$ cat src/rtl/guess_input_conditioner.sv
// Synchronises the guess switches and confirm button, debounces the button and emits
// one confirm (or reject) pulse per clean press. Optional macro: GUESS_DISTINCT_CHECK_EN.
module guess_input_conditioner #(
    parameter int unsigned DEBOUNCE_CYCLES = 1_000_000
) (
    input  logic        clock_i,
    input  logic        reset_i,
    input  logic [15:0] sw_raw_i,
    input  logic        confirm_raw_i,
    output logic [15:0] guess_o,
    output logic        confirm_o,
    output logic        reject_o
);

    localparam int unsigned CNT_W = $clog2(DEBOUNCE_CYCLES + 1);
    localparam logic [CNT_W-1:0] CNT_ONE  = CNT_W'(1);
    localparam logic [CNT_W-1:0] CNT_LAST = CNT_W'(DEBOUNCE_CYCLES - 1);

    localparam logic [1:0] ST_RELEASED  = 2'd0;
    localparam logic [1:0] ST_PRESS_CHK = 2'd1;
    localparam logic [1:0] ST_PRESSED   = 2'd2;
    localparam logic [1:0] ST_REL_CHK   = 2'd3;

    logic [15:0]      swMeta_q;
    logic [15:0]      swSync_q;
    logic             btnMeta_q;
    logic             btnSync_q;
    logic [1:0]       state_q;
    logic [1:0]       state_d;
    logic [CNT_W-1:0] cnt_q;
    logic [CNT_W-1:0] cnt_d;
    logic             accept;
    logic             digitsDistinct;
    logic [15:0]      guess_q;
    logic [15:0]      guess_d;
    logic             confirm_q;
    logic             confirm_d;
    logic             reject_q;
    logic             reject_d;

    // Two-flop synchronisers; nothing below this point looks at the raw pins.
    always_ff @(posedge clock_i or posedge reset_i) begin
        if (reset_i) begin
            swMeta_q  <= '0;
            swSync_q  <= '0;
            btnMeta_q <= 1'b0;
            btnSync_q <= 1'b0;
        end else begin
            swMeta_q  <= sw_raw_i;
            swSync_q  <= swMeta_q;
            btnMeta_q <= confirm_raw_i;
            btnSync_q <= btnMeta_q;
        end
    end

    // Debounce FSM: accept fires only on the PRESS_CHK -> PRESSED transition,
    // so holding the button can never retrigger until a debounced release.
    always_comb begin
        state_d = state_q;
        cnt_d   = cnt_q;
        accept  = 1'b0;
        case (state_q)
            ST_RELEASED: begin
                if (btnSync_q) begin
                    state_d = ST_PRESS_CHK;
                    cnt_d   = CNT_ONE;
                end
            end
            ST_PRESS_CHK: begin
                if (!btnSync_q) begin
                    state_d = ST_RELEASED;
                    cnt_d   = '0;
                end else if (cnt_q == CNT_LAST) begin
                    state_d = ST_PRESSED;
                    cnt_d   = '0;
                    accept  = 1'b1;
                end else begin
                    cnt_d = cnt_q + CNT_ONE;
                end
            end
            ST_PRESSED: begin
                if (!btnSync_q) begin
                    state_d = ST_REL_CHK;
                    cnt_d   = CNT_ONE;
                end
            end
            ST_REL_CHK: begin
                if (btnSync_q) begin
                    state_d = ST_PRESSED;
                    cnt_d   = '0;
                end else if (cnt_q == CNT_LAST) begin
                    state_d = ST_RELEASED;
                    cnt_d   = '0;
                end else begin
                    cnt_d = cnt_q + CNT_ONE;
                end
            end
            default: begin
                state_d = ST_PRESSED;
                cnt_d   = '0;
            end
        endcase
    end

`ifdef GUESS_DISTINCT_CHECK_EN
    // Any repeated digit (A-F included) refuses the guess.
    assign digitsDistinct = (swSync_q[15:12] != swSync_q[11:8]) &&
                            (swSync_q[15:12] != swSync_q[7:4])  &&
                            (swSync_q[15:12] != swSync_q[3:0])  &&
                            (swSync_q[11:8]  != swSync_q[7:4])  &&
                            (swSync_q[11:8]  != swSync_q[3:0])  &&
                            (swSync_q[7:4]   != swSync_q[3:0]);
`else
    assign digitsDistinct = 1'b1;
`endif

    always_comb begin
        confirm_d = accept & digitsDistinct;
        reject_d  = accept & ~digitsDistinct;
        guess_d   = confirm_d ? swSync_q : guess_q;
    end

    // Reset lands in PRESSED so a button held through reset must be released first.
    always_ff @(posedge clock_i or posedge reset_i) begin
        if (reset_i) begin
            state_q   <= ST_PRESSED;
            cnt_q     <= '0;
            guess_q   <= 16'h0000;
            confirm_q <= 1'b0;
            reject_q  <= 1'b0;
        end else begin
            state_q   <= state_d;
            cnt_q     <= cnt_d;
            guess_q   <= guess_d;
            confirm_q <= confirm_d;
            reject_q  <= reject_d;
        end
    end

    assign guess_o   = guess_q;
    assign confirm_o = confirm_q;
    assign reject_o  = reject_q;

endmodule

$ cat config.mk
export PLATFORM = asap7
export DESIGN_NAME = guess_input_conditioner
export DESIGN_NICKNAME = d
export VERILOG_FILES = /design/src/rtl/guess_input_conditioner.sv
export SDC_FILE = /design/constraint.sdc
export NUM_CORES = 1
export LEC_CHECK = 0
export ABC_AREA = 1
export ABC_CLOCK_PERIOD_IN_PS = 889
export CAP_MARGIN = 5
export CELL_PAD_IN_SITES_DETAIL_PLACEMENT = 1
export CELL_PAD_IN_SITES_GLOBAL_PLACEMENT = 1
export CORE_MARGIN = 1.5
export CORE_UTILIZATION = 45
export CORNER = TC
export DETAILED_ROUTE_END_ITERATION = 6
export DONT_BUFFER_PORTS = 1
export GPL_TIMING_DRIVEN = 0
export PLACE_DENSITY = 0.76
export SETUP_SLACK_MARGIN = 20.0
export SYNTH_ARGS = -nofsm -noshare
export SYNTH_HDL_FRONTEND = slang
export SYNTH_SLANG_ARGS = --single-unit
$ cat constraint.sdc
# times in ps, capacitances in fF
create_clock -name clock_i -period 889 [get_ports clock_i]
set_clock_uncertainty 15 [all_clocks]
set_input_delay 133.35 -clock clock_i [delete_from_list [all_inputs] [get_ports clock_i]]
set_output_delay 133.35 -clock clock_i [all_outputs]
set_load 2 [all_outputs]
==> flow_summary.ini, run 1 <==
[status]
status = finished, final reports clean

[sta]
setup_viol = 0
rsz0062_at_grt = no
hold_viol = 0
min_period_over_period_pct = 36.2
min_period_ps = 322
drv_slew = 0
setup_tns_ps = 0
tightest_slew_ps = 93.0
max_slew_margin_pct = 70.9
max_freq_mhz = 3110

[setup_path]
r2r_cells = 8
cp_max_fo = 10
timing.rr.start = cnt_q[0]$_DFFE_PP0P_
r2r-end = cnt_q[3]$_DFFE_PP0P_
start_kind = flip-flop
r2r_slack_ps = 567
critical_path_class = reg -> reg
cp-end-kind = flip-flop
cp.required_ps = 917
cp.arrival_ps = 350

[clock_tree]
cts_tree = done
cts_num_sinks = 73
htree_levels = 3
cts-root-buf = BUFx4
cts_resized = 0
cts-hold-fix-buffers = 0
clk-insertion-delay-late_ps = 63
cts_buffer_depth = 2
clk_pin_slew_worst_paths_ps = 25
cts_buffers = 9
postCtsSetupRepairBufs = 0

[synth]
netlist_area_um2 = 51.6
synth.distinct_cells = 34
syn_area_per_cell_um2 = 0.165
synth_area_leaders = DFFASRHQNx1 54%, NAND3x1 5.9%, OAI21x1 5.6%
synthDominantCellAreaShare_pct = 53.6
seq_area_frac_synth_pct = 53.6
yosysWarnings = 1
ys_seq_elements = 73
netlist_top_cells_count = 73 x DFFASRHQNx1, 64 x INVx1, 25 x OAI21x1
synth_most_common_cell = DFFASRHQNx1
synthFlopType = DFFASRHQNx1
async_flop_share_pct = 100
yosys.area.top_type = DFFASRHQNx1
netlist_instances = 313

[drt]
wl_per_cell_um = 1.51
ant_nets = 0
vias = 2622
wl_m3_um = 359
first_iter_violations = 58
m2_length_um = 267
wl_m4_um = 36
drc = 0
firstDrtPassIters = 2
vias_per_cell = 5.45
routed_wl_um = 727

[power]
power_mw = 0.143
peakVddDrop_v = 0.00109
p_int_mw = 0.0957
switching_share_pct = 32.9
p_leak_nw = 38.7
power.share.clock_pct = 43.0
combPwrFrac_pct = 8.8
power_frac_seq_pct = 48.2
power_switching_mw = 0.0470
power_density_nw_per_um2 = 2410

[place]
placedCellCount = 465
hpwl_um = 571
placement.io_buffers = 0
finalWeightedCongestion = 0.504

[finish]
drive_gt1_share_pct = 19.6
fill_cells = 728
final_util_pct = 52.7
syn2layout_area_growth_pct = 14.9
register_area_um2 = 27.7
multi_input_area_um2 = 19.0
antennaDiodeCount = 0
final_cells = 481
num-nets-final = 417

[floorplanning]
num_rows = 39
die_w_um = 13.7
core_area_um2 = 113
dieHeight_um = 13.7
ios = 37
initial_utilization_pct = 45.8
die_area_um2 = 188

[worst_hold_path]
worstHoldPathType = reg -> reg
hold_path_depth = 1
min-delay-start = swMeta_q[2]$_DFF_PP0_
holdPathEnd = swSync_q[2]$_DFF_PP0_

[grt]
grt_pass1_wl_um = 1270
grt_max_degree = 33
grt_overflow_total = 0
track_usage_pct = 5.17
grt_pass1_vias = 2627

[job]
cap_viol_max_count = 0
==> critical path: stages (launching register included) <==
cell         delay [ps]
DFFASRHQNx1          84
NOR2x2               26
AND3x2               28
NAND2x2              21
INVx3                14
AOI21x1              41
INVx4                25
BUFx12f              27
OAI22x1              15
==> kinds of logic after synthesis <==
| logic type | count (synthesis) | share of synthesized area [%] |
|---|---|---|
| flip-flops | 73 | 53.6 |
| XOR/XNOR | 14 | 4.35 |
| other | 2 | 0.169 |
| AND/OR/NAND/NOR | 100 | 22.2 |
| AO/OA/AOI/OAI | 43 | 10.4 |
| buffers and inverters | 81 | 9.32 |
==> power by group through the flow <==
| stage | combinational [mW] | sequential, mW | clock [mW] |
|---|---|---|---|
| 3_5_place_dp | 0.0125 | 0.0708 | 0 |
| 2_1_floorplan | 0.0106 | 0.0707 | 0 |
| 6_report | 0.0125 | 0.0688 | 0.0614 |
| 5_1_grt | 0.0135 | 0.0689 | 0.0662 |
| 3_3_place_gp | 0.0115 | 0.0709 | 0 |
| 4_1_cts | 0.0126 | 0.0689 | 0.0631 |
==> state kept, by name, summed over array words and instances (netlist names) <==
register   count
swSync_q      16
swMeta_q      16
confirm_o      1
btnMeta_q      1
guess_o       16
state_q        2
btnSync_q      1
cnt_q         20
==> layout by cell type (no fill, tap or decap), types with 2 or more instances in the layout <==
master	count
AND2x2	2
AND3x1	4
AND3x2	2
AOI21x1	3
BUFx12f	2
BUFx16f	2
BUFx2	3
BUFx4	9
BUFx6f	3
BUFx8	2
DFFASRHQNx1	73
INVx1	63
INVx2	5
INVx3	4
INVx4	3
NAND2x1	23
NAND2x2	13
NAND3x1	19
NOR2x1	23
NOR2x2	4
OA21x2	3
OAI21x1	25
OAI22x1	10
OR2x2	3
OR3x1	4
TIEHIx1	73
XNOR2x2	7
XOR2x2	7
==> metrics by stage <==
step           hold WS [ps]  worst slack, ps  instance area [um^2]
2_1_floorplan          31.6              461                  54.8
3_3_place_gp           32.0              390                  57.0
3_5_place_dp           32.2              569                  57.7
4_1_cts                26.5              565                  59.3
5_1_grt                27.4              555                  59.3
6_report               26.2              567                  59.3
==> worst max-delay path by stage <==
stage / start / end / slack, ps / depth (start not counted)
after global placement: reset_i / state_q[1]$_DFFE_PP1P_ / 390 / 1
final: cnt_q[0]$_DFFE_PP0P_ / cnt_q[3]$_DFFE_PP0P_ / 567 / 8
after detailed placement: cnt_q[0]$_DFFE_PP0P_ / cnt_q[6]$_DFFE_PP0P_ / 569 / 8
after CTS: cnt_q[0]$_DFFE_PP0P_ / cnt_q[3]$_DFFE_PP0P_ / 565 / 8
after global routing: cnt_q[0]$_DFFE_PP0P_ / cnt_q[3]$_DFFE_PP0P_ / 555 / 8
after floorplan: reset_i / state_q[1]$_DFFE_PP1P_ / 461 / 1
==> final cells by class <==
type / instances / area share, %
tie: 74 / 5.46
sequential: 73 / 46.7
tap: 78 / 3.84
inverter: 71 / 5.66
multi-input combinational: 157 / 32.1
timing repair buffer: 2 / 1.08
buffer: 10 / 2.48
clock inverter: 6 / 0.861
clock buffer: 10 / 1.84
==> per-layer routing <==
metal  vias to the layer above  share of wire (%)  track usage, %
M1                        1041                  -               -
M2                        1446                 37            10.2
M3                          79                 49            9.96
M4                          54                5.0            1.73
M5                           2                8.8            3.60
M6                           0                  0               0
M7                           -                  0               0
(Power assumes the default switching activity.)
==> run 2, diff against run 1 <==
- ABC_AREA: 1 -> 0
- ABC_CLOCK_PERIOD_IN_PS: 889 -> 310
- clock period: 889 -> 310 ps (I/O delays scaled with it)
==> run 2 against run 1 <==
Net effect:
- the flow now finishes with violations (setup timing)
- sequential power grew to 2.8 times the previous value
- sequential share of layout area down 1.2 points
- largest power group unchanged
- final area is 2.7% higher
- critical endpoint is now guess_o[14]$_DFFE_PP0P_
- hold slack worse by 20 ps
- setup slack worse by 600 ps
- routed wire length grew 43%
==> flow_summary.ini, run 2 <==
[status]
status = complete, but fails checks
violations = setup timing

[drt]
wl_per_cell_um = 1.97
vias_per_cell = 6.12
firstDrtPassIters = 2
drc = 0
vias = 3224
wl_m4_um = 75
first_iter_violations = 60
m2_length_um = 347
ant_nets = 0
routed_wl_um = 1040
wl_m3_um = 585

[setup_path]
r2r_slack_ps = -30
crit_chain = OR5x1 -> OR2x2 -> BUFx6f -> OR5x2 -> BUFx3 -> AND2x2 -> AOI21x1
start_kind = flip-flop
critical_path_class = reg -> reg
cp_max_fo = 5
critPathSlowestCell = DFFASRHQNx1
cp-end-kind = flip-flop
worst_path_largest_cell_delay_ps = 70
cp.required_ps = 343
cp.arrival_ps = 373

[floorplanning]
die_area_um2 = 165
num_rows = 36
ios = 37
dieHeight_um = 12.8
core_area_um2 = 95.5
die_w_um = 12.8
initial_utilization_pct = 45.6

[grt]
grt_max_degree = 74
grt_pass1_wl_um = 1590
track_usage_pct = 7.62
grt_overflow_total = 0
grt_pass1_vias = 3109

[finish]
antennaDiodeCount = 0
largest_reg_flops = 20
fill_cells = 672
regMostFlops = cnt_q
layout_commonest_cell = BUFx2
final_cells = 527
drive_gt1_share_pct = 35.6
syn2layout_area_growth_pct = 39.7
register_area_um2 = 27.7
multi_input_area_um2 = 13.5
layout_common_cells = 83 x BUFx2, 73 x DFFASRHQNx1, 73 x TIEHIx1
num-nets-final = 469

[power]
power_density_nw_per_um2 = 6780
p_int_mw = 0.267
p_leak_nw = 46.1
switching_share_pct = 35.2
power_frac_seq_pct = 47.1
power.share.clock_pct = 40.0
power_switching_mw = 0.145
peakVddDrop_v = 0.00335
combPwrFrac_pct = 12.9

[sta]
max_slew_margin_pct = 79.6
drv_slew = 0
fin_ws_ps = -30.4
min_period_over_period_pct = 110
rsz0062_at_grt = yes
setup_viol = 37
max_freq_mhz = 2940
hold_viol = 0
whs_ps = 6.19
tightest_slew_ps = 65.3
min_period_ps = 340

[synth]
synth_most_common_cell = DFFASRHQNx1
synthFlopType = DFFASRHQNx1
netlist_top_cells_count = 73 x DFFASRHQNx1, 60 x INVx1, 20 x AO21x1
synthDominantCellAreaShare_pct = 63.5
seq_area_frac_synth_pct = 63.5
ys_seq_elements = 73
async_flop_share_pct = 100
netlist_area_um2 = 43.6
yosysWarnings = 1
yosys.area.top_type = DFFASRHQNx1
syn_area_per_cell_um2 = 0.165
netlist_instances = 264
synth_area_leaders = DFFASRHQNx1 63%, INVx1 6.0%, AOI21x1 5.1%
synth.distinct_cells = 30

[place]
placement.io_buffers = 0
placedCellCount = 408
finalWeightedCongestion = 0.522
pre_cts_ws_ps = -54.1
hpwl_um = 530

[clock_tree]
cts_num_sinks = 73
cts-root-buf = BUFx2
cts_buffer_depth = 2
cts_tree = done
clk_pin_slew_worst_paths_ps = 44
cts_buffers = 9
htree_levels = 3
clk-insertion-delay-late_ps = 67

[worst_hold_path]
worstHoldPathType = in -> reg

[job]
cap_viol_max_count = 0
## run 2: changes by cell type in the layout (fill, tap and decap cells not counted), moves of 11 or more
cell	delta
BUFx6f	+11
OAI21x1	-24
AOI21x1	+16
NOR2x1	-13
NAND3x1	-19
AO21x1	+19
BUFx3	+20
NAND2x2	-13
AND2x4	+14
NAND2x1	-19
BUFx2	+80
## run 2: path summary, 6_finish.rpt
kind | startpoint | to | cells past startpoint
min | sw_raw_i[1] | swMeta_q[1]$_DFF_PP0_ | 4
max reg2reg | cnt_q[0]$_DFFE_PP0P_ | guess_o[14]$_DFFE_PP0P_ | 7
max in group asynchronous | reset_i | state_q[1]$_DFFE_PP1P_ | 6
max | cnt_q[0]$_DFFE_PP0P_ | guess_o[14]$_DFFE_PP0P_ | 7
min reg2reg | swMeta_q[15]$_DFF_PP0_ | swSync_q[15]$_DFF_PP0_ | 1
min in group asynchronous | reset_i | guess_o[7]$_DFFE_PP0P_ | 5
## run 2: worst max-delay path: cells and delay by family (launching register included)
family          cells  cell delay (ps)
compound gates      1               12
simple gates        4              178
flops               1               70
buf+inv             2               47
## run 2: routing by layer
metal  global-route usage, %  vias to the layer above  part of all wire, %
M5                      2.28                        0                  2.6
M2                      14.9                     1859                   33
M6                         0                        0                    0
M7                         0                        -                    0
M1                         -                     1148                    -
M3                      17.5                      187                   56
M4                      2.17                       30                  7.2
## run 2: area by class of cell
type / instances / area share [%]
well taps: 72 / 3.45
tie cells: 74 / 5.32
inverters: 60 / 4.33
plain buffers: 8 / 1.87
clock buffers: 10 / 1.36
clock inverters: 6 / 1.34
repair buffers: 103 / 14.7
flip-flops and latches: 73 / 45.5
multi-input cells: 121 / 22.2
## run 2: logic make-up after synthesis
| logic type | Yosys count | synth area share (%) |
|---|---|---|
| AOI/OAI and AO/OA | 52 | 13.0 |
| xor gates and xnor gates | 2 | 0.736 |
| other | 2 | 0.201 |
| and+or+nand+nor | 67 | 14.7 |
| DFF | 73 | 63.5 |
| buffers and inverters | 68 | 7.90 |
## run 2: through the flow
step	utilization [%]	setup TNS, ps	total power [mW]	area [um^2]
finish	63.7	-823	0.413	60.9
global route	63.7	-1002	0.425	60.9
CTS	61.8	-789	0.406	59.0
detailed placement	51.8	-900	0.229	49.5
global placement	51.8	-872	0.228	49.5
floorplan	-	-355	0.226	47.4
## run 2: power by group through the flow
stage	clock [mW]	combinational [mW]	sequential (mW)
floorplan	0	0.0242	0.201
global placement	0	0.0264	0.202
detailed placement	0	0.0268	0.202
CTS	0.164	0.0469	0.194
global route	0.174	0.0562	0.195
finish	0.165	0.0531	0.194
## run 2: what timing repair did
item                                    4_1_cts  5_1_grt
gates cloned                                  4        0
setup buffers                                20        5
hold buffers                                 68        4
endpoints found under the setup margin       38       38
resized for setup                            19        9
pin swaps                                    14        6
hold endpoints to repair                     17       31
==> run 3, diff against run 2 <==
- SETUP_SLACK_MARGIN: 20.0 -> 50.0
==> run 3 against run 2 <==
Net effect:
- the run still ends with setup timing unresolved
- routed wire length fell by 4.1%
- die area did not move
- via count fell by 2.1%
- global-route usage fell by 0.32 points
- hold slack improved by 2.4 ps
- setup slack got worse by 6.2 ps
- critical path depth fell by 1
- cell count fell by 0.38%
- largest cell class unchanged
- highest routed layer unchanged
==> flow_summary.ini, run 3 (synthesized netlist as in run 2, its figures left out) <==
[floorplanning]
core_area_um2 = 95.5
num_rows = 36
die_area_um2 = 165
dieHeight_um = 12.8
ios = 37
initial_utilization_pct = 45.6
die_w_um = 12.8

[grt]
grt_pass1_vias = 3063
grt_max_degree = 74
grt_overflow_total = 0
track_usage_pct = 7.29
grt_pass1_wl_um = 1520

[finish]
final_area_um2 = 60.7
syn2layout_area_growth_pct = 39.3
largest_reg_flops = 20
layout_common_cells = 83 x BUFx2, 73 x DFFASRHQNx1, 73 x TIEHIx1
layout_commonest_cell = BUFx2
num-nets-final = 468
drive_gt1_share_pct = 35.3
antennaDiodeCount = 0
final_util_pct = 63.5
regMostFlops = cnt_q
fill_cells = 699

[sta]
setup_tns_ps = -970
tightest_slew_ps = 71.4
rsz0062_at_grt = yes
whs_ps = 8.62
setup_viol = 36
min_period_over_period_pct = 112
min_period_ps = 347
max_slew_margin_pct = 77.7
fin_ws_ps = -36.6
max_freq_mhz = 2890
hold_viol = 0
drv_slew = 0

[drt]
first_iter_violations = 118
drc = 0
vias_per_cell = 6.01
ant_nets = 0
vias = 3155
routed_wl_um = 994
wl_per_cell_um = 1.89
firstDrtPassIters = 3

[place]
placement.io_buffers = 0
hpwl_um = 517
dpl_cell_area_um2 = 49.5
finalWeightedCongestion = 0.521

[clock_tree]
htree_levels = 3
cts_buffer_depth = 2
clk_pin_slew_worst_paths_ps = 43
clk-insertion-delay-late_ps = 66
cts_buffers = 9
cts-root-buf = BUFx2
cts_tree = done
cts_num_sinks = 73

[setup_path]
critical_path_class = reg -> reg
cp-end-kind = flip-flop
start_kind = flip-flop
cp.required_ps = 341
cp_max_fo = 4
cp.arrival_ps = 377

[job]
cap_viol_max_count = 0

[power]
power_density_nw_per_um2 = 6510
p_leak_nw = 46.5
power_mw = 0.395
peakVddDrop_v = 0.00261

[worst_hold_path]
worstHoldPathType = in -> reg

[status]
violations = setup timing
status = complete, but fails checks
==> run 3: cell count changes in the layout (fill, tap and decap cells not counted), sizes merged <==
cell | before | now
INV | 65 | 66
CKINVDC | 1 | 0
BUF | 121 | 119
==> run 3: layout make-up <==
| cell class | instances | area (um^2) | area share (%) |
|---|---|---|---|
| flip-flops and latches | 73 | 27.7 | 45.6 |
| plain buffers | 8 | 1.14 | 1.87 |
| well taps | 72 | 2.10 | 3.46 |
| multi-input cells | 121 | 13.7 | 22.5 |
| clock inverters | 6 | 0.539 | 0.889 |
| tie cells | 74 | 3.24 | 5.33 |
| repair buffers | 102 | 9.04 | 14.9 |
| inverters | 60 | 2.64 | 4.35 |
| clock buffers | 9 | 0.656 | 1.08 |
==> run 3: what timing repair did <==
action | in CTS | in global routing
gates resized for setup | 17 | 15
gates cloned | 3 | 1
hold endpoints to repair | 17 | 17
hold buffers | 68 | 4
endpoints found under the setup margin | 38 | 38
setup buffers | 18 | 6
pin swaps | 12 | 5
==> run 3: per-layer routing <==
metal / global-route usage, % / wire length (um) / up-vias
M1: - / - / 1145
M7: 0 / 0 / -
M5: 2.52 / 31 / 0
M2: 13.8 / 320 / 1806
M6: 0 / 0 / 0
M3: 16.7 / 572 / 170
M4: 2.26 / 70 / 34
==> run 3: worst paths after layout <==
| kind | cells past startpoint | endpoint | start | slack (ps) |
|---|---|---|---|---|
| max reg2reg | 6 | guess_o[11]$_DFFE_PP0P_ | cnt_q[14]$_DFFE_PP0P_ | -37 |
| max in group asynchronous | 6 | state_q[1]$_DFFE_PP1P_ | reset_i | 181 |
| min | 4 | swMeta_q[4]$_DFF_PP0_ | sw_raw_i[4] | 9 |
| min reg2reg | 1 | swSync_q[3]$_DFF_PP0_ | swMeta_q[3]$_DFF_PP0_ | 21 |
| max | 6 | guess_o[11]$_DFFE_PP0P_ | cnt_q[14]$_DFFE_PP0P_ | -37 |
| min in group asynchronous | 5 | swMeta_q[4]$_DFF_PP0_ | reset_i | 14 |
==> run 3: power breakdown <==
group | switching [mW] | internal (mW) | total (mW) | leakage (nW)
Clock | 0.107 | 0.0397 | 0.147 | 1.25
Combinational | 0.0282 | 0.0253 | 0.0536 | 33.6
Sequential | 0.00400 | 0.190 | 0.194 | 11.7
Total | 0.139 | 0.255 | 0.395 | 46.5
==> run 3: per-stage QoR <==
step           setup WS (ps)  std cells
4_1_cts                -34.1        512
2_1_floorplan          -27.8        336
3_3_place_gp           -51.2        408
6_report               -36.6        525
5_1_grt                -44.4        525
3_5_place_dp           -54.3        408
==> run 3: critical path: stages, from the launching register on <==
cell and delay [ps]:
DFFASRHQNx1 72, OR4x1 46, OR5x1 57, OR5x2 74, BUFx6f 28, AND2x4 21, AOI21x1 13
